--- src/rtl/sram_port_arbiter_if.sv ---
// sram_port_arbiter_if: requester handshakes and SRAM s1 pins of the capture SRAM arbiter.
interface sram_port_arbiter_if #(parameter int ADDR_W = 18, parameter int DATA_W = 32);
    logic              wr_req;
    logic [ADDR_W-1:0] wr_addr;
    logic [DATA_W-1:0] wr_wdata;
    logic              wr_ack;
    logic              rd_req;
    logic [ADDR_W-1:0] rd_addr;
    logic [DATA_W-1:0] rd_data;
    logic              rd_valid;
    logic              arb_busy;
    logic [ADDR_W-1:0] s1_Addr;
    logic [DATA_W-1:0] s1_WD;
    logic [DATA_W-1:0] s1_RD;
    logic              s1_OE;
    logic              s1_WE;
    modport slave (
        input  wr_req, wr_addr, wr_wdata, rd_req, rd_addr, s1_RD,
        output wr_ack, rd_data, rd_valid, arb_busy, s1_Addr, s1_WD, s1_OE, s1_WE
    );
    modport master (
        output wr_req, wr_addr, wr_wdata, rd_req, rd_addr, s1_RD,
        input  wr_ack, rd_data, rd_valid, arb_busy, s1_Addr, s1_WD, s1_OE, s1_WE
    );
endinterface

--- src/rtl/sram_port_arbiter.sv ---
// sram_port_arbiter: shares SRAM port s1 between a priority writer and a reader.
// Define SRAM_ARB_FAIRNESS_EN to force a read after MAX_WR_BURST writes while a read waits.
module sram_port_arbiter #(
    parameter int ADDR_W       = 18,
    parameter int DATA_W       = 32,
    parameter int RD_LAT       = 1,
    parameter int MAX_WR_BURST = 8
) (
    input logic                clk,
    input logic                reset_n,
    sram_port_arbiter_if.slave bus
);
    localparam logic [3:0] LAT_M1 = 4'((RD_LAT < 1 ? 1 : RD_LAT) - 1);
    typedef enum logic [1:0] {IDLE, WRITE, WREC, READ} state_t;
    state_t            state, state_d;
    logic [3:0]        cnt, cnt_d;
    logic [ADDR_W-1:0] addr_d;
    logic [DATA_W-1:0] wd_d, rdata_d;
    logic              oe_d, we_d, ack_d, valid_d, rd_ok, grant_wr, grant_rd;
    // the rd_valid cycle still shows the completed request, so no read is re-granted in it
    assign rd_ok = bus.rd_req && !bus.rd_valid;
`ifdef SRAM_ARB_FAIRNESS_EN
    logic [3:0] fair, fair_d;
    assign grant_wr = bus.wr_req && !(rd_ok && fair == 4'(MAX_WR_BURST));
    assign fair_d   = state != IDLE ? fair : (rd_ok && grant_wr) ? fair + 4'd1 : 4'd0;
`else
    assign grant_wr = bus.wr_req;
`endif
    assign grant_rd     = !grant_wr && rd_ok;
    assign bus.arb_busy = state != IDLE;
    always_ff @(posedge clk or negedge reset_n) begin
        if (!reset_n) begin
            state        <= IDLE;
            cnt          <= '0;
            bus.s1_Addr  <= '1;
            bus.s1_WD    <= '0;
            bus.s1_OE    <= 1'b1;
            bus.s1_WE    <= 1'b1;
            bus.wr_ack   <= 1'b0;
            bus.rd_valid <= 1'b0;
            bus.rd_data  <= '0;
`ifdef SRAM_ARB_FAIRNESS_EN
            fair         <= '0;
`endif
        end else begin
            state        <= state_d;
            cnt          <= cnt_d;
            bus.s1_Addr  <= addr_d;
            bus.s1_WD    <= wd_d;
            bus.s1_OE    <= oe_d;
            bus.s1_WE    <= we_d;
            bus.wr_ack   <= ack_d;
            bus.rd_valid <= valid_d;
            bus.rd_data  <= rdata_d;
`ifdef SRAM_ARB_FAIRNESS_EN
            fair         <= fair_d;
`endif
        end
    end
    always_comb begin
        state_d = state == IDLE  ? (grant_wr ? WRITE : grant_rd ? READ : IDLE) :
                  state == WRITE ? WREC :
                  (state == READ && cnt != 4'd0) ? READ : IDLE;
    end
    always_comb begin
        cnt_d   = cnt;
        addr_d  = bus.s1_Addr;
        wd_d    = bus.s1_WD;
        oe_d    = bus.s1_OE;
        we_d    = 1'b1;
        ack_d   = 1'b0;
        valid_d = 1'b0;
        rdata_d = bus.rd_data;
        case (state)
            IDLE:
                if (grant_wr) begin
                    addr_d = bus.wr_addr;
                    wd_d   = bus.wr_wdata;
                    we_d   = 1'b0;
                    ack_d  = 1'b1;
                end else if (grant_rd) begin
                    addr_d = bus.rd_addr;
                    oe_d   = 1'b0;
                    cnt_d  = LAT_M1;
                end
            READ:
                if (cnt != 4'd0) cnt_d = cnt - 4'd1;
                else begin
                    rdata_d = bus.s1_RD;
                    valid_d = 1'b1;
                    oe_d    = 1'b1;
                end
            default: ;
        endcase
    end
endmodule

--- src/flat_wrapper.sv ---
// flat-port wrapper written by rule: the top's interface ports become plain ports
module sram_port_arbiter_flat 
#(
    parameter int ADDR_W       = 18,
    parameter int DATA_W       = 32,
    parameter int RD_LAT       = 1,
    parameter int MAX_WR_BURST = 8
)
  (clk, reset_n, bus_wr_req, bus_wr_addr, bus_wr_wdata, bus_rd_req, bus_rd_addr, bus_s1_RD, bus_wr_ack, bus_rd_data, bus_rd_valid, bus_arb_busy, bus_s1_Addr, bus_s1_WD, bus_s1_OE, bus_s1_WE);
  sram_port_arbiter_if #(.ADDR_W(ADDR_W), .DATA_W(DATA_W)) bus_i ();
  input logic clk;
  input logic reset_n;
  input wire logic [$bits(bus_i.wr_req)-1:0] bus_wr_req;
  input wire logic [$bits(bus_i.wr_addr)-1:0] bus_wr_addr;
  input wire logic [$bits(bus_i.wr_wdata)-1:0] bus_wr_wdata;
  input wire logic [$bits(bus_i.rd_req)-1:0] bus_rd_req;
  input wire logic [$bits(bus_i.rd_addr)-1:0] bus_rd_addr;
  input wire logic [$bits(bus_i.s1_RD)-1:0] bus_s1_RD;
  output wire logic [$bits(bus_i.wr_ack)-1:0] bus_wr_ack;
  output wire logic [$bits(bus_i.rd_data)-1:0] bus_rd_data;
  output wire logic [$bits(bus_i.rd_valid)-1:0] bus_rd_valid;
  output wire logic [$bits(bus_i.arb_busy)-1:0] bus_arb_busy;
  output wire logic [$bits(bus_i.s1_Addr)-1:0] bus_s1_Addr;
  output wire logic [$bits(bus_i.s1_WD)-1:0] bus_s1_WD;
  output wire logic [$bits(bus_i.s1_OE)-1:0] bus_s1_OE;
  output wire logic [$bits(bus_i.s1_WE)-1:0] bus_s1_WE;
  assign bus_i.wr_req = bus_wr_req;
  assign bus_i.wr_addr = bus_wr_addr;
  assign bus_i.wr_wdata = bus_wr_wdata;
  assign bus_i.rd_req = bus_rd_req;
  assign bus_i.rd_addr = bus_rd_addr;
  assign bus_i.s1_RD = bus_s1_RD;
  assign bus_wr_ack = bus_i.wr_ack;
  assign bus_rd_data = bus_i.rd_data;
  assign bus_rd_valid = bus_i.rd_valid;
  assign bus_arb_busy = bus_i.arb_busy;
  assign bus_s1_Addr = bus_i.s1_Addr;
  assign bus_s1_WD = bus_i.s1_WD;
  assign bus_s1_OE = bus_i.s1_OE;
  assign bus_s1_WE = bus_i.s1_WE;
  sram_port_arbiter #(.ADDR_W(ADDR_W), .DATA_W(DATA_W), .RD_LAT(RD_LAT), .MAX_WR_BURST(MAX_WR_BURST)) u_core (.clk(clk), .reset_n(reset_n), .bus(bus_i));
endmodule
--- config.mk ---
export PLATFORM = asap7
export DESIGN_NAME = sram_port_arbiter_flat
export DESIGN_NICKNAME = d
export VERILOG_FILES = /design/src/rtl/sram_port_arbiter_if.sv /design/src/rtl/sram_port_arbiter.sv /design/src/flat_wrapper.sv
export SDC_FILE = /design/constraint.sdc
export NUM_CORES = 1
export LEC_CHECK = 0
export ABC_AREA = 1
export BUFFER_PORTS_ARGS = -buffer_cell BUFx2_ASAP7_75t_R
export CORE_UTILIZATION = 55
export CORNER = BC
export DETAILED_ROUTE_END_ITERATION = 10
export PLACE_DENSITY = 0.95
export SLEW_MARGIN = 10
export SYNTH_ARGS = -nofsm -noshare
export SYNTH_HDL_FRONTEND = slang
export SYNTH_SLANG_ARGS = --single-unit
export TNS_END_PERCENT = 30
--- constraint.sdc ---
# times in ps, capacitances in fF
create_clock -name clk -period 250 [get_ports clk]
set_input_delay 12.5 -clock clk [delete_from_list [all_inputs] [get_ports clk]]
set_output_delay 12.5 -clock clk [all_outputs]
set_load 5 [all_outputs]
--- asap7_excerpts/config.mk ---
# From asap7/config.mk (excerpt)
# A value set with ?= is a default, which the design's own settings replace.
export DONT_USE_CELLS          = *x1p*_ASAP7* *xp*_ASAP7*
export DONT_USE_CELLS          += SDF* ICG*
export MIN_ROUTING_LAYER       ?= M2
export MIN_CLK_ROUTING_LAYER   ?= M4
export MAX_ROUTING_LAYER       ?= M7
--- asap7_excerpts/tech.lef ---
# From asap7/lef/asap7_tech_1x_201209.lef (excerpt)
LAYER M1
  TYPE ROUTING ;
  DIRECTION VERTICAL ;
  PITCH 0.036 ;
  WIDTH 0.018 ;
END M1
LAYER M2
  TYPE ROUTING ;
  DIRECTION HORIZONTAL ;
  WIDTH 0.018 ;
  PITCH 0.045 0.036 ;
END M2
LAYER M3
  TYPE ROUTING ;
  DIRECTION VERTICAL ;
  PITCH 0.036 ;
  WIDTH 0.018 ;
END M3
LAYER M4
  TYPE ROUTING ;
  DIRECTION HORIZONTAL ;
  PITCH 0.048 ;
  WIDTH 0.024 ;
END M4
LAYER M5
  TYPE ROUTING ;
  DIRECTION VERTICAL ;
  PITCH 0.048 ;
  WIDTH 0.024 ;
END M5
LAYER M6
  TYPE ROUTING ;
  DIRECTION HORIZONTAL ;
  PITCH 0.064 ;
  WIDTH 0.032 ;
END M6
LAYER M7
  TYPE ROUTING ;
  DIRECTION VERTICAL ;
  PITCH 0.064 ;
  WIDTH 0.032 ;
  TYPE ROUTING ;
  DIRECTION VERTICAL ;
END M7
# From asap7/lef/asap7sc7p5t_28_R_1x_220121a.lef (excerpt)
SITE asap7sc7p5t
  CLASS CORE ;
  SIZE 0.054 BY 0.270 ;
END asap7sc7p5t
--- asap7_excerpts/setRC.tcl ---
# From asap7/setRC.tcl (excerpt)
# Resistance in kohm and capacitance in fF, per um of wire. Final timing uses extracted values instead.
set_layer_rc -layer M2 -resistance 4.62311E-02 -capacitance 1.84542E-01
set_layer_rc -layer M3 -resistance 3.63251E-02 -capacitance 1.53955E-01
set_layer_rc -layer M4 -resistance 2.03083E-02 -capacitance 1.89434E-01
set_layer_rc -layer M5 -resistance 1.93005E-02 -capacitance 1.71593E-01
set_layer_rc -layer M6 -resistance 1.18619E-02 -capacitance 1.76146E-01
set_layer_rc -layer M7 -resistance 1.25311E-02 -capacitance 1.47030E-01
set_wire_rc -signal -resistance 3.23151E-02 -capacitance 1.73323E-01
set_wire_rc -clock -resistance 5.13971E-02 -capacitance 1.44549E-01
--- asap7_excerpts/cells.lib ---
/* Parts of the Liberty data used for synthesis and timing (excerpt, values as in the source). It
   holds, for a selection of cell families, the type with the most instances after synthesis of run
   1. Some cells of the worst setup path after layout of run 1 are included. Some of that path's
   arcs have their delay table, with only the index points near the path's slews and loads. Of an
   arc's conditions, only those that set its delay on the path are kept. The other tables are
   samples, cut to their first index points. Units and nominal conditions, the same in each file,
   are given once. Other cells, attributes and tables are omitted. */
/* asap7/lib/NLDM/asap7sc7p5t_AO_RVT_FF_nldm_211120.lib.gz */
library (asap7sc7p5t_AO_RVT_FF_nldm_211120) {
  delay_model : table_lookup;
  capacitive_load_unit (1,ff);
  leakage_power_unit : "1pW";
  time_unit : "1ps";
  voltage_unit : "1V";
  nom_temperature : 0;
  nom_voltage : 0.77;
  operating_conditions (PVT_0P77V_0C) {
    process : 1;
    temperature : 0;
    voltage : 0.77;
  }
  lu_table_template (delay_template_7x7_x1) {
    variable_1 : input_net_transition;
    variable_2 : total_output_net_capacitance;
  }
  cell (AOI21x1_ASAP7_75t_R) {
    area : 0.11664;
    pin (Y) {
      direction : output;
      function : "(!A1 * !B) + (!A2 * !B)";
      max_capacitance : 23.04;
      timing () {
        related_pin : "B";
        timing_sense : negative_unate;
        timing_type : combinational;
        when : "(A1 * !A2)";
        cell_rise (delay_template_7x7_x1) {
          index_1 ("5, 10");
          index_2 ("0.72, 1.44, 2.88");
          values ( \
            "7.57425, 9.47029, 13.229", \
            "9.04459, 10.9626, 14.6989" \
          );
        }
      }
    }
    pin (A1) {
      direction : input;
      capacitance : 1.23979;
      rise_capacitance : 1.22328;
      fall_capacitance : 1.23979;
    }
    pin (A2) {
      direction : input;
      capacitance : 1.08977;
      rise_capacitance : 1.08884;
      fall_capacitance : 1.08977;
    }
    pin (B) {
      direction : input;
      capacitance : 1.24162;
      rise_capacitance : 1.24162;
      fall_capacitance : 1.23913;
    }
  }
}
/* asap7/lib/NLDM/asap7sc7p5t_INVBUF_RVT_FF_nldm_220122.lib.gz */
library (asap7sc7p5t_INVBUF_RVT_FF_nldm_211120) {
  lu_table_template (delay_template_7x7_x1) {
    variable_1 : input_net_transition;
    variable_2 : total_output_net_capacitance;
  }
  cell (BUFx6f_ASAP7_75t_R) {
    area : 0.1458;
    pin (Y) {
      direction : output;
      function : "A";
      max_capacitance : 184.32;
      timing () {
        related_pin : "A";
        timing_sense : positive_unate;
        timing_type : combinational;
        cell_rise (delay_template_7x7_x1) {
          index_1 ("5, 10, 20");
          index_2 ("23.04, 46.08, 92.16");
          values ( \
            "21.211, 31.6714, 52.4367", \
            "22.7503, 33.1754, 54.0266", \
            "25.3504, 35.7968, 56.5456" \
          );
        }
      }
    }
    pin (A) {
      direction : input;
      capacitance : 1.33316;
      rise_capacitance : 1.33316;
      fall_capacitance : 1.32962;
    }
  }
  cell (INVx1_ASAP7_75t_R) {
    area : 0.04374;
    leakage_power () {
      value : 32.6162;
    }
    pin (Y) {
      direction : output;
      function : "!A";
      max_capacitance : 46.08;
    }
    pin (A) {
      direction : input;
      capacitance : 0.683716;
      rise_capacitance : 0.683678;
      fall_capacitance : 0.683716;
    }
  }
}
/* asap7/lib/NLDM/asap7sc7p5t_SIMPLE_RVT_FF_nldm_211120.lib.gz */
library (asap7sc7p5t_SIMPLE_RVT_FF_nldm_250407) {
  lu_table_template (delay_template_7x7) {
    variable_1 : input_net_transition;
    variable_2 : total_output_net_capacitance;
  }
  power_lut_template (power_template_7x7) {
    variable_1 : input_transition_time;
    variable_2 : total_output_net_capacitance;
  }
  cell (NAND2x2_ASAP7_75t_R) {
    area : 0.1458;
    pin (Y) {
      direction : output;
      function : "(!A) + (!B)";
      max_capacitance : 92.16;
      timing () {
        related_pin : "B";
        timing_sense : negative_unate;
        timing_type : combinational;
        cell_rise (delay_template_7x7) {
          index_1 ("10, 20");
          index_2 ("1.44, 2.88");
          values ( \
            "7.92297, 10.0419", \
            "10.1703, 12.9648" \
          );
        }
      }
    }
    pin (A) {
      direction : input;
      capacitance : 2.09909;
      rise_capacitance : 2.09909;
      fall_capacitance : 2.03619;
    }
    pin (B) {
      direction : input;
      capacitance : 2.22176;
      rise_capacitance : 2.21795;
      fall_capacitance : 2.22176;
    }
  }
  cell (NOR2x1_ASAP7_75t_R) {
    area : 0.08748;
    cell_leakage_power : 45.8729;
    leakage_power () {
      value : 45.8729;
    }
    pin (Y) {
      direction : output;
      function : "(!A * !B)";
      max_capacitance : 46.08;
      internal_power () {
        related_pin : "B";
        rise_power (power_template_7x7) {
          index_1 ("5, 10");
          index_2 ("0.72, 1.44, 2.88");
          values ( \
            "0.582777, 0.596245, 0.607077", \
            "0.567803, 0.578972, 0.593691" \
          );
        }
      }
    }
    pin (A) {
      direction : input;
      capacitance : 1.08944;
      rise_capacitance : 1.05275;
      fall_capacitance : 1.08944;
    }
    pin (B) {
      direction : input;
      capacitance : 1.10419;
      rise_capacitance : 1.10419;
      fall_capacitance : 1.10223;
    }
  }
  cell (NOR2x2_ASAP7_75t_R) {
    area : 0.1458;
    pin (Y) {
      direction : output;
      function : "(!A * !B)";
      max_capacitance : 92.16;
      timing () {
        related_pin : "A";
        timing_sense : negative_unate;
        timing_type : combinational;
        cell_fall (delay_template_7x7) {
          index_1 ("20, 40");
          index_2 ("2.88, 5.76");
          values ( \
            "13.02, 16.8879", \
            "16.8085, 21.8272" \
          );
        }
      }
    }
    pin (A) {
      direction : input;
      capacitance : 2.10831;
      rise_capacitance : 2.03878;
      fall_capacitance : 2.10831;
    }
    pin (B) {
      direction : input;
      capacitance : 2.22658;
      rise_capacitance : 2.22658;
      fall_capacitance : 2.22236;
    }
  }
}
/* asap7/lib/NLDM/asap7sc7p5t_SEQ_RVT_FF_nldm_220123.lib */
library (asap7sc7p5t_SEQ_RVT_FF_nldm_220123) {
  lu_table_template (delay_template_7x7) {
    variable_1 : input_net_transition;
    variable_2 : total_output_net_capacitance;
  }
  power_lut_template (passive_power_template_7x1) {
    variable_1 : input_transition_time;
  }
  cell (DFFASRHQNx1_ASAP7_75t_R) {
    area : 0.37908;
    leakage_power () {
      value : 190.671;
    }
    pin (QN) {
      direction : output;
      function : "IQN";
      max_capacitance : 46.08;
      timing () {
        related_pin : "CLK";
        timing_sense : non_unate;
        timing_type : rising_edge;
        cell_fall (delay_template_7x7) {
          index_1 ("20, 40");
          index_2 ("5.76, 11.52");
          values ( \
            "60.73, 76.2625", \
            "64.8754, 80.4174" \
          );
        }
      }
    }
    pin (CLK) {
      direction : input;
      capacitance : 0.503152;
      rise_capacitance : 0.503152;
      fall_capacitance : 0.502958;
      internal_power () {
        when : "(!D * !RESETN * !SETN * !QN)";
        rise_power (passive_power_template_7x1) {
          index_1 ("5, 10");
          values ( \
            "0.3345, 0.32966" \
          );
        }
      }
    }
    pin (D) {
      direction : input;
      capacitance : 0.623429;
      rise_capacitance : 0.623429;
      fall_capacitance : 0.620511;
    }
    pin (RESETN) {
      direction : input;
      capacitance : 0.802909;
      rise_capacitance : 0.802909;
      fall_capacitance : 0.800303;
    }
    pin (SETN) {
      direction : input;
      capacitance : 1.16446;
      rise_capacitance : 1.16211;
      fall_capacitance : 1.16446;
    }
    ff (IQN,IQNN) {
      clear : "!SETN";
      clocked_on : "CLK";
      next_state : "!D";
      preset : "!RESETN";
    }
  }
}
# Use of the excerpt's cells after synthesis of run 1
# synth_cell_usage
cell_type	n	total_area_um2
INVx1	96	4.199
DFFASRHQNx1	92	34.875
NOR2x1	53	4.636
AOI21x1	36	4.199
BUFx6f	4	0.583
NAND2x2	2	0.292
NOR2x2	1	0.146
types not in the excerpt (14)	164	15.542
total	448	64.473

# Slew, load and delay along the final worst setup path of run 1
# With extracted wires. A load is pins plus wire; the timer also models wire resistance, so a delay can differ from the table's value at that load.
# layout_launch
kind	flip-flop to flip-flop
launch_clock_arrival_ps	47.9
# layout_path_arcs
cell_type	pins	edge_in_out	wire_delay_in_ps	input_transition_ps	load_cap_fF	cell_delay_ps
DFFASRHQNx1	CLK to QN	rise to fall	0.0	22.2	6.26	62.4
NAND2x2	A to Y	fall to rise	0.3	44.0	5.59	25.2
NOR2x2	A to Y	rise to fall	0.6	29.6	3.01	15.0
NAND2x2	B to Y	fall to rise	0.2	16.5	2.52	11.2
BUFx6f	A to Y	rise to rise	0.2	19.3	52.08	28.6
NOR2x1	B to Y	rise to fall	16.7	80.1	1.24	17.4
BUFx2	A to Y	fall to fall	0.2	21.3	1.68	18.7
AOI21x1	B to Y	fall to rise	0.3	8.1	0.95	9.1
# layout_capture
t_arrival_ps	254.0
required_ps	284.6
path_slack_ps	30.6

==> results of run 1 <==
## placed cells by master, fill, tap and decap left out, types with 2 or more instances in the layout
master	synthesis	routed
BUFx2	6	396
INVx1	96	96
DFFASRHQNx1	92	92
TIEHIx1	1	92
NOR2x1	53	53
NAND2x1	43	42
AO21x1	38	38
AOI21x1	36	36
OA21x2	32	32
AND2x2	19	19
BUFx4	0	9
BUFx6f	4	7
OAI21x1	5	5
NAND3x1	4	4
BUFx12	0	4
NAND2x2	2	3
BUFx3	9	3
OR2x2	2	2
## state kept, by name, indices dropped and copies added (netlist names)
| signal | count |
|---|---|
| u_core.bus.rd_valid | 1 |
| u_core.bus.rd_data | 32 |
| u_core.bus.s1_WD | 32 |
| u_core.bus.s1_Addr | 18 |
| u_core.bus.wr_ack | 1 |
| u_core.state | 2 |
| u_core.cnt | 4 |
| u_core.bus.s1_OE | 1 |
| u_core.bus.s1_WE | 1 |
## layout make-up
cell class	instances	area, um^2
repair buffers	405	30.1
tie cells	92	4.02
fillers	382	13.1
well taps	78	2.27
flip-flops and latches	92	34.9
multi-input cells	236	22.9
clock inverters	1	0.0875
clock buffers	15	2.10
inverters	97	4.26
## metal layers
metal	GRT usage	up-vias
M2	0.254	3134
M4	0.0333	161
M6	0	0
M7	0	-
M5	0.0604	0
M1	-	2221
M3	0.312	525
## how the worst max path moves through the flow
| stage | startpoint | to | slack (ps) | cells after the start |
|---|---|---|---|---|
| global placement | u_core.cnt[0]$_DFFE_PN0P_ | u_core.bus.rd_data[20]$_DFFE_PN0P_ | 64 | 6 |
| detailed placement | u_core.cnt[0]$_DFFE_PN0P_ | u_core.bus.rd_data[10]$_DFFE_PN0P_ | 58 | 6 |
| finish | u_core.cnt[0]$_DFFE_PN0P_ | u_core.bus.rd_data[28]$_DFFE_PN0P_ | 31 | 7 |
| CTS | u_core.cnt[0]$_DFFE_PN0P_ | u_core.bus.rd_data[10]$_DFFE_PN0P_ | 46 | 7 |
| global route | u_core.cnt[0]$_DFFE_PN0P_ | u_core.bus.rd_data[28]$_DFFE_PN0P_ | 26 | 7 |
| floorplan | u_core.cnt[0]$_DFFE_PN0P_ | u_core.bus.rd_data[13]$_DFFE_PN0P_ | 77 | 7 |
## power by group
| part | leakage [uW] | switching, uW | internal [uW] | total [uW] |
|---|---|---|---|---|
| Clock | 0.00186 | 186 | 219 | 405 |
| Combinational | 0.0363 | 1070 | 728 | 1800 |
| Sequential | 0.0110 | 235 | 959 | 1190 |
## worst reg2reg max path, stage by stage, from the launching register on
cell         delay (ps)
DFFASRHQNx1          62
NAND2x2              25
NOR2x2               16
NAND2x2              11
BUFx6f               29
NOR2x1               34
BUFx2                19
AOI21x1               9
## cell families (layout without fill, tap and decap cells)
family                 after synthesis  after routing  synth area share
buffers and inverters              119            518             0.104
DFF                                 92             92             0.541
AOI/OAI and AO/OA                  111            111             0.176
other                                1             92          0.000678
and+or+nand+nor                    125            125             0.178
## metrics by stage
stage / worst slack [ps] / util
after floorplan: 77.4 / -
after global placement: 63.8 / 0.734
after detailed placement: 58.2 / 0.734
after CTS: 45.9 / 0.858
after global routing: 26.2 / 0.885
final: 30.6 / 0.885
## what timing repair did
action / CTS / global route
setup buffers: 0 / 0
hold endpoints to repair: 99 / 36
hold buffers: 164 / 41
==> metrics.md, run 1 <==
| Metric | Value |
|---|---|
| GR Overflow Total | 0 |
| Synth Flop Type | DFFASRHQNx1 |
| Tmin final | 219 ps |
| M2 WL | 507 um |
| Post-synth ARST share | 1.00 |
| Outcome | complete, no violations |
| Residual DRC count | 0 |
| Placed Area | between 80 and 90 um^2 |
| Via Count | 6041 |
| Vias in the first global route | ~5.8k |
| Reg2Reg Setup Slack | 31 ps |
| Vert. Die Dim | around 13 um |
| Number of diodes | 0 |
| Crit-path max cell delay | between 60 and 70 ps |
| DRT iter0 DRCs | 121 |
| Number of synthesized register bits | 92 |
| Leakage power | 0.0492 uW |
| Most common library cells after synthesis | INVx1, DFFASRHQNx1, NOR2x1, NAND2x1, AO21x1 |
| Resize count post-CTS | 0 |
| Maximum vdd ir drop | roughly 0.019 V |
| Worst-path clk slew | approximately 22 ps |
| Final Max Tran Viols | 0 |
| Root Driver | BUFx4 |
| Effective utilization at floorplan | 0.567 |
| Largest net degree at the start of global routing | 44 |
| Achievable Freq | 4.56 GHz |
| Maxcap violations | 0 |
| Cell area after layout | 101 um^2 |
| CP required | 285 ps |
| Area grow syn2layout | 56.0% |
| CP max FO | 43 |
| Dpl cells | 795 |
| Synth top area share | 0.541 |
| Crit-path slowest cell | DFFASRHQNx1 |
| Gr usage total | 0.136 |
| Power consumption | between 3000 and 4000 uW |
| Crit path buffers/inverters | 2 |
| Hold Path Class | in -> async |
| Die W | 12.8 um |
| Syn avg cell area | 0.144 um^2 |
| R2R Path End | u_core.bus.rd_data[28]$_DFFE_PN0P_ |
| DR WL/cell | 1.86 um |
| DR top layer | M5 |
| Core area | 114 um^2 |
| Final hold vios | 0 |
| Layout Nets | 1037 |
| Worst hold slack | 0.509 ps |
| RSZ-0062 raised after global routing | no |
| # clock sinks | a little over 90 |
| Clock Path Buffers | 2 |
| Slew HR | 0.479 |
| Post-synthesis cell count | roughly 450 |
| PortBufs | 190 |
| Count leader, synth | INVx1 |
| FF-to-FF path depth | 7 |
| # setup viols final | 0 |
| Vias per cell | 5.95 |
| CP most frequent cell | NAND2x2 |
| Final ANT Viol Nets | 0 |
| 1st-pass router iterations | 4 |
| Synth cell types | 21 |
| Setup crit start kind | register |
| WL M4 | 194 um |
| Synth warn | 1 |
| CP arrival | 254 ps |
| Crit path kind | reg -> reg |
| CTS tree | done |
| Synth Cell Area | approximately 64 um^2 |
| GP Congestion | 0.552 |
| DR WL M3 | 1050 um |
| Reg2reg start | u_core.cnt[0]$_DFFE_PN0P_ |
| Htree depth | 3 |
| Total wire length | 1890 um |
| PD cells | 33800 nW/um^2 |
| TritonCTS Buffers | 9 |
| Cell Count, Final, Fillers Out | 1016 |
| CP Cell Sequence | NAND2x2 -> NOR2x2 -> NAND2x2 -> BUFx6f -> NOR2x1 -> BUFx2 -> AOI21x1 |
| Die area | 165 um^2 |
| Delay-heaviest family, CP | simple AND/OR/NAND/NOR gates |
| Core Rows | 39 |
| DP HPWL | 1130 um |
| Synth area leaders | DFFASRHQNx1, NOR2x1, AOI21x1 |
| Final setup TNS | 0 ps |
| Clk_skew | 3.58 ps |
| Fin crit share | 0.878 |
| Crit path capture type | register |
| Skew-Pair Late Insertion Delay | 48 ps |
| Worst Tran Pin Value | 167 ps |
| Register area share after synthesis | 0.541 |
| Leading area contributor after synthesis | DFFASRHQNx1 |
| Top-Level Pins | ~190 |
| First-pass GRT wire length | 2850 um |
| Layout cell share with drive strength beyond 1 | 0.511 |
Power figures use the tool's default switching activity.
==> run 2: changes to the inputs <==
--- a/config.mk
+++ b/config.mk
@@ -6,10 +6,12 @@
 export NUM_CORES = 1
 export LEC_CHECK = 0
 export ABC_AREA = 1
+export ABC_CLOCK_PERIOD_IN_PS = 250
 export BUFFER_PORTS_ARGS = -buffer_cell BUFx2_ASAP7_75t_R
 export CORE_UTILIZATION = 55
 export CORNER = BC
 export DETAILED_ROUTE_END_ITERATION = 10
+export GPL_TIMING_DRIVEN = 0
 export PLACE_DENSITY = 0.95
 export SLEW_MARGIN = 10
 export SYNTH_ARGS = -nofsm -noshare
==> metrics.md, run 2 (synthesized netlist as in run 1, its figures left out) <==
| Metric | Value |
|---|---|
| Maximum vdd ir drop | 0.0183 V (was 0.0186 V) |
| Top flop regs | u_core.bus.rd_data x32, u_core.bus.s1_WD x32, u_core.bus.s1_Addr x18 (unchanged) |
| Worst Tran Pin Value | 89.2 ps (was 167 ps) |
| DR WL/cell | 2.07 um (was 1.86 um) |
| CP arrival | 243 ps (was 254 ps) |
| Crit path buffers/inverters | 3 (was 2) |
| Vias per cell | 6.13 (was 5.95) |
| Worst-path clk slew | 21 ps (was 22 ps) |
| Vias in the first global route | 6030 (was 5830) |
| Core area | 114 um^2 (unchanged) |
| Final setup TNS | 0 ps (unchanged) |
| GP Congestion | 0.558 (was 0.552) |
| Final Util | 0.908 (was 0.885) |
| Layout Nets | 1069 (was 1037) |
| PortBufs | 190 (unchanged) |
| Vert. Die Dim | 12.8 um (unchanged) |
| Crit path capture type | register (unchanged) |
| Crit-path max cell delay | 64 ps (was 62 ps) |
| First-pass GRT wire length | 3020 um (was 2850 um) |
| Achievable Freq | 4.79 GHz (was 4.56 GHz) |
| CP Cell Sequence | NAND2x2 -> NOR2x2 -> NAND2x1 -> BUFx6f -> BUFx12f -> NOR2x1 -> BUFx2 -> AOI21x1 (was NAND2x2 -> NOR2x2 -> NAND2x2 -> BUFx6f -> NOR2x1 -> BUFx2 -> AOI21x1) |
| Largest net degree at the start of global routing | 36 (was 44) |
| Resize count post-CTS | 0 (unchanged) |
| Outcome | complete, no violations (unchanged) |
| Die W | 12.8 um (unchanged) |
| CP required | 284 ps (was 285 ps) |
| RSZ-0062 raised after global routing | no (unchanged) |
| Htree depth | 3 (unchanged) |
| Clk_skew | 3.54 ps (was 3.58 ps) |
| Skew-Pair Late Insertion Delay | 48 ps (about the same) |
| Power consumption | 3450 uW (was 3400 uW) |
| DP HPWL | 1180 um (was 1130 um) |
| DR WL M3 | 1260 um (was 1050 um) |
| Final Max Tran Viols | 0 (unchanged) |
| M2 WL | 536 um (was 507 um) |
| Effective utilization at floorplan | 0.567 (unchanged) |
| Dpl cells | 809 (was 795) |
| Crit-path slowest cell | DFFASRHQNx1 (unchanged) |
| TritonCTS Buffers | 9 (unchanged) |
| Number of diodes | 0 (unchanged) |
| Final hold vios | 0 (unchanged) |
| # clock sinks | 92 (unchanged) |
| WL M4 | 223 um (was 194 um) |
| Slew HR | 0.721 (was 0.479) |
| Residual DRC count | 0 (unchanged) |
| CTS Hold Bufs | 167 (was 164) |
| Cell Count, Final, Fillers Out | 1047 (was 1016) |
| Hold Path Class | in -> reg (was in -> async) |
| Final ANT Viol Nets | 0 (unchanged) |
| DRT iter0 DRCs | 83 (was 121) |
| GR Overflow Total | 0 (unchanged) |
| Delay-heaviest family, CP | flip-flops (was simple AND/OR/NAND/NOR gates) |
| Maxcap violations | 0 (unchanged) |
| Commonest cells after routing, fill and taps aside | BUFx2, INVx1, DFFASRHQNx1, TIEHIx1, NOR2x1 (unchanged) |
| Clock Path Buffers | 2 (unchanged) |
| # setup viols final | 0 (unchanged) |
| Setup crit start kind | register (unchanged) |
| Layout cell share with drive strength beyond 1 | 0.525 (was 0.511) |
| 1st-pass router iterations | 5 (was 4) |
| Area grow syn2layout | 60.1% (was 56.0%) |
| Fin crit share | 0.835 (was 0.878) |
| Total wire length | 2170 um (was 1890 um) |
| Final WS setup | 41.2 ps (was 30.6 ps) |
| Pre-CTS setup slack | 67.1 ps (was 58.2 ps) |
| CTS tree | done (unchanged) |
| Root Driver | BUFx4 (unchanged) |
| Die area | 165 um^2 (unchanged) |
| Tmin final | 209 ps (was 219 ps) |
| Gr usage total | 0.147 (was 0.136) |
| Most common cell after layout, fill and taps aside | BUFx2 (unchanged) |
| Via Count | 6423 (was 6041) |
| PD cells | 33400 nW/um^2 (was 33800 nW/um^2) |
| Crit path kind | reg -> reg (unchanged) |
| CP max FO | 10 (was 43) |
| Core Rows | 39 (unchanged) |
| Post-CTS Setup Inserts | 0 (unchanged) |
| Top-Level Pins | 191 (unchanged) |
| Leakage power | 0.0518 uW (was 0.0492 uW) |
run 2: cell count changes in the layout (fill, tap and decap cells not counted):
cell	previous run	this run
NAND2x2	3	2
BUFx2	396	419
BUFx4f	0	1
BUFx12	4	1
BUFx12f	0	2
INVx3	0	2
BUFx3	3	9
BUFx8	1	2
BUFx6f	7	4
BUFx16f	0	2
NAND2x1	42	43
run 2: path summary, 6_finish.rpt:
| path | start | end | slack [ps] | cells past startpoint |
|---|---|---|---|---|
| max reg2reg | u_core.cnt[0]$_DFFE_PN0P_ | u_core.bus.rd_data[23]$_DFFE_PN0P_ | 41 | 8 |
| max | u_core.cnt[0]$_DFFE_PN0P_ | u_core.bus.rd_data[23]$_DFFE_PN0P_ | 41 | 8 |
| min reg2reg | u_core.bus.rd_data[11]$_DFFE_PN0P_ | u_core.bus.rd_data[11]$_DFFE_PN0P_ | 40 | 1 |
| min in group asynchronous | reset_n | u_core.bus.rd_data[20]$_DFFE_PN0P_ | 2 | 4 |
| max in group asynchronous | reset_n | u_core.bus.rd_data[6]$_DFFE_PN0P_ | 203 | 4 |
| min | bus_wr_wdata[22] | u_core.bus.s1_WD[22]$_DFFE_PN0P_ | 1 | 4 |
run 2: layout make-up:
class | instances | area, um^2
tap | 78 | 2.27
fill | 326 | 10.5
sequential | 92 | 34.9
timing repair buffer | 415 | 30.7
buffer | 22 | 2.45
clock buffer | 12 | 1.50
multi-input combinational | 236 | 22.8
inverter | 97 | 4.26
clock inverter | 3 | 0.233
tie | 92 | 4.02
run 2: worst reg2reg max path: cells and delay by family, from the launching register on:
family	cells	stage delay [ps]
flip-flops	1	64
AO/OA/AOI/OAI	1	11
buffers and inverters	3	56
AND/OR/NAND/NOR	4	63
run 2: layer usage:
metal  GRT usage  vias to the layer above  share of wire
M7             0                        -              0
M6             0                        0              0
M5        0.0645                        0          0.069
M4        0.0340                      160           0.10
M3         0.358                      628           0.58
M2         0.250                     3351           0.25
M1             -                     2284              -
run 2: stage by stage:
stage / hold slack [ps] / area, um^2
after detailed placement: 27.1 / 85.2
after floorplan: -13.3 / 68.5
after global routing: -0.609 / 103
after global placement: 26.6 / 84.6
final: 1.11 / 103
after CTS: -13.4 / 99.1
run 2: where the power goes:
part	switching (uW)	internal, uW	total, uW
registers	240	959	1200
clock network	192	156	348
logic	1120	785	1900
total	1550	1900	3450
==> run 3: changes to the inputs <==
--- a/config.mk
+++ b/config.mk
@@ -6,13 +6,13 @@
 export NUM_CORES = 1
 export LEC_CHECK = 0
 export ABC_AREA = 1
-export ABC_CLOCK_PERIOD_IN_PS = 250
+export ABC_CLOCK_PERIOD_IN_PS = 190
 export BUFFER_PORTS_ARGS = -buffer_cell BUFx2_ASAP7_75t_R
-export CORE_UTILIZATION = 55
+export CORE_UTILIZATION = 46
 export CORNER = BC
 export DETAILED_ROUTE_END_ITERATION = 10
 export GPL_TIMING_DRIVEN = 0
-export PLACE_DENSITY = 0.95
+export PLACE_DENSITY = 0.89
 export SLEW_MARGIN = 10
 export SYNTH_ARGS = -nofsm -noshare
 export SYNTH_HDL_FRONTEND = slang
==> constraint.sdc (replaced) <==
# times in ps, capacitances in fF
create_clock -name clk -period 190 [get_ports clk]
set_input_delay 9.5 -clock clk [delete_from_list [all_inputs] [get_ports clk]]
set_output_delay 9.5 -clock clk [all_outputs]
set_load 5 [all_outputs]
==> metrics.md, run 3 (synthesized netlist as in run 1, its figures left out) <==
| Metric | Value |
|---|---|
| Outcome | complete, no violations (unchanged) |
| Delay-heaviest family, CP | simple AND/OR/NAND/NOR gates (was flip-flops) |
| Crit path kind | reg -> reg (unchanged) |
| DR WL M3 | 1030 um (was 1260 um) |
| Final hold vios | 0 (unchanged) |
| Achievable Freq | 5.32 GHz (was 4.79 GHz) |
| PortBufs | 190 (unchanged) |
| Via Count | 6291 (was 6423) |
| Vert. Die Dim | 13.8 um (was 12.8 um) |
| Largest net degree at the start of global routing | 38 (was 36) |
| Vias per cell | 5.80 (was 6.13) |
| Core area | 137 um^2 (was 114 um^2) |
| Root Driver | BUFx4 (unchanged) |
| First-pass GRT wire length | 2860 um (was 3020 um) |
| Setup crit start kind | register (unchanged) |
| TritonCTS Buffers | 9 (unchanged) |
| Effective utilization at floorplan | 0.472 (was 0.567) |
| Placed Area | 85.5 um^2 (was 85.2 um^2) |
| GR Overflow Total | 0 (unchanged) |
| Number of diodes | 0 (unchanged) |
| Crit path capture type | register (unchanged) |
| Clock Path Buffers | 2 (unchanged) |
| Top flop regs | u_core.bus.rd_data x32, u_core.bus.s1_WD x32, u_core.bus.s1_Addr x18 (unchanged) |
| Top-Level Pins | 191 (unchanged) |
| CP Cell Sequence | NAND2x1 -> NOR2x2 -> NAND2x1 -> BUFx3 -> NOR2x1 -> AOI21x1 -> BUFx2 (was NAND2x2 -> NOR2x2 -> NAND2x1 -> BUFx6f -> BUFx12f -> NOR2x1 -> BUFx2 -> AOI21x1) |
| DP HPWL | 1170 um (was 1180 um) |
| Final Max Tran Viols | 0 (unchanged) |
| Final WS setup | 1.88 ps (was 41.2 ps) |
| DR WL/cell | 1.79 um (was 2.07 um) |
| Commonest cells after routing, fill and taps aside | BUFx2, INVx1, DFFASRHQNx1, TIEHIx1, NOR2x1 (unchanged) |
| 1st-pass router iterations | 4 (was 5) |
| Htree depth | 3 (unchanged) |
| Layout cell share with drive strength beyond 1 | 0.540 (was 0.525) |
| Crit path buffers/inverters | 2 (was 3) |
| DRT iter0 DRCs | 109 (was 83) |
| GP Congestion | 0.572 (was 0.558) |
| Worst-path clk slew | 21 ps (about the same) |
| Crit-path slowest cell | DFFASRHQNx1 (unchanged) |
| Most common cell after layout, fill and taps aside | BUFx2 (unchanged) |
| CP max FO | 10 (unchanged) |
| Slew HR | 0.752 (was 0.721) |
| # clock sinks | 92 (unchanged) |
| PD cells | 43200 nW/um^2 (was 33400 nW/um^2) |
| Total wire length | 1950 um (was 2170 um) |
| Cell area after layout | 105 um^2 (was 103 um^2) |
| CTS tree | done (unchanged) |
| Clk_skew | 3.30 ps (was 3.54 ps) |
| Final ANT Viol Nets | 0 (unchanged) |
| Hold Path Class | in -> reg (unchanged) |
| CP required | 225 ps (was 284 ps) |
| Fin crit share | 0.990 (was 0.835) |
| CP arrival | 223 ps (was 243 ps) |
| Die W | 13.8 um (was 12.8 um) |
| Skew-Pair Late Insertion Delay | 49 ps (was 48 ps) |
| Area grow syn2layout | 63.5% (was 60.1%) |
| Final Util | 0.771 (was 0.908) |
| WL M4 | 204 um (was 223 um) |
| Core Rows | 43 (was 39) |
| Tmin final | 188 ps (was 209 ps) |
| Crit-path max cell delay | 58 ps (was 64 ps) |
| Leakage power | 0.0528 uW (was 0.0518 uW) |
| Power consumption | 4560 uW (was 3450 uW) |
| Gr usage total | 0.116 (was 0.147) |
| Pre-CTS setup slack | 6.97 ps (was 67.1 ps) |
| Maxcap violations | 0 (unchanged) |
| Layout Nets | 1099 (was 1069) |
| Final setup TNS | 0 ps (unchanged) |
| Maximum vdd ir drop | 0.0184 V (was 0.0183 V) |
| Residual DRC count | 0 (unchanged) |
| Die area | 191 um^2 (was 165 um^2) |
| M2 WL | 548 um (was 536 um) |
| Worst Tran Pin Value | 79.4 ps (was 89.2 ps) |
| Vias in the first global route | 5974 (was 6030) |
| CP most frequent cell | NAND2x1 |
| # setup viols final | 0 (unchanged) |
run 3: power breakdown:
group / switching [uW] / leakage, uW / total [uW] / internal, uW
Combinational: 1470 / 0.0407 / 2590 / 1120
Sequential: 299 / 0.0110 / 1560 / 1260
Clock: 248 / 0.00109 / 403 / 155
run 3: final cells by class:
| type | instances | area, um^2 |
|---|---|---|
| repair buffers | 445 | 33.0 |
| plain buffers | 22 | 2.45 |
| inverters | 97 | 4.26 |
| fillers | 523 | 31.3 |
| well taps | 86 | 2.51 |
| multi-input cells | 236 | 22.8 |
| clock buffers | 11 | 1.17 |
| flip-flops and latches | 92 | 34.9 |
| tie cells | 92 | 4.02 |
| clock inverters | 4 | 0.306 |
run 3: worst register-to-register path: stages, from the launching register on:
cell and delay (ps):
DFFASRHQNx1 58, NAND2x1 25, NOR2x2 12, NAND2x1 14, BUFx3 27, NOR2x1 15, AOI21x1 10, BUFx2 14
run 3: worst paths after layout:
kind,end,slack (ps),cells after the start,from
max reg2reg,u_core.bus.rd_data[5]$_DFFE_PN0P_,2,7,u_core.cnt[2]$_DFFE_PN0P_
min in group asynchronous,u_core.bus.rd_data[25]$_DFFE_PN0P_,11,5,reset_n
max,u_core.bus.rd_data[5]$_DFFE_PN0P_,2,7,u_core.cnt[2]$_DFFE_PN0P_
max in group asynchronous,u_core.bus.s1_Addr[16]$_DFFE_PN1P_,129,5,reset_n
min,u_core.bus.rd_data[22]$_DFFE_PN0P_,7,6,bus_s1_RD[22]
min reg2reg,u_core.bus.rd_data[2]$_DFFE_PN0P_,40,1,u_core.bus.rd_data[2]$_DFFE_PN0P_
run 3: routing by layer:
metal / part of all wire / GRT usage
M7: 0 / 0
M6: 0 / 0
M5: 0.083 / 0.0678
M4: 0.10 / 0.0338
M3: 0.53 / 0.251
M2: 0.28 / 0.217
run 3: what timing repair did:
| item | in CTS | in global routing |
|---|---|---|
| endpoints found under the hold margin | 105 | 45 |
| hold buffers | 169 | 81 |
| setup endpoints to repair | 0 | 30 |
| setup buffers | 0 | 3 |
| gates resized for setup | 0 | 0 |
run 3: through the flow:
step | std cells | hold slack, ps
2_1_floorplan | 539 | -16.3
3_3_place_gp | 815 | 23.6
3_5_place_dp | 817 | 23.9
4_1_cts | 1001 | -18.2
5_1_grt | 1085 | 4.78
6_report | 1085 | 6.65
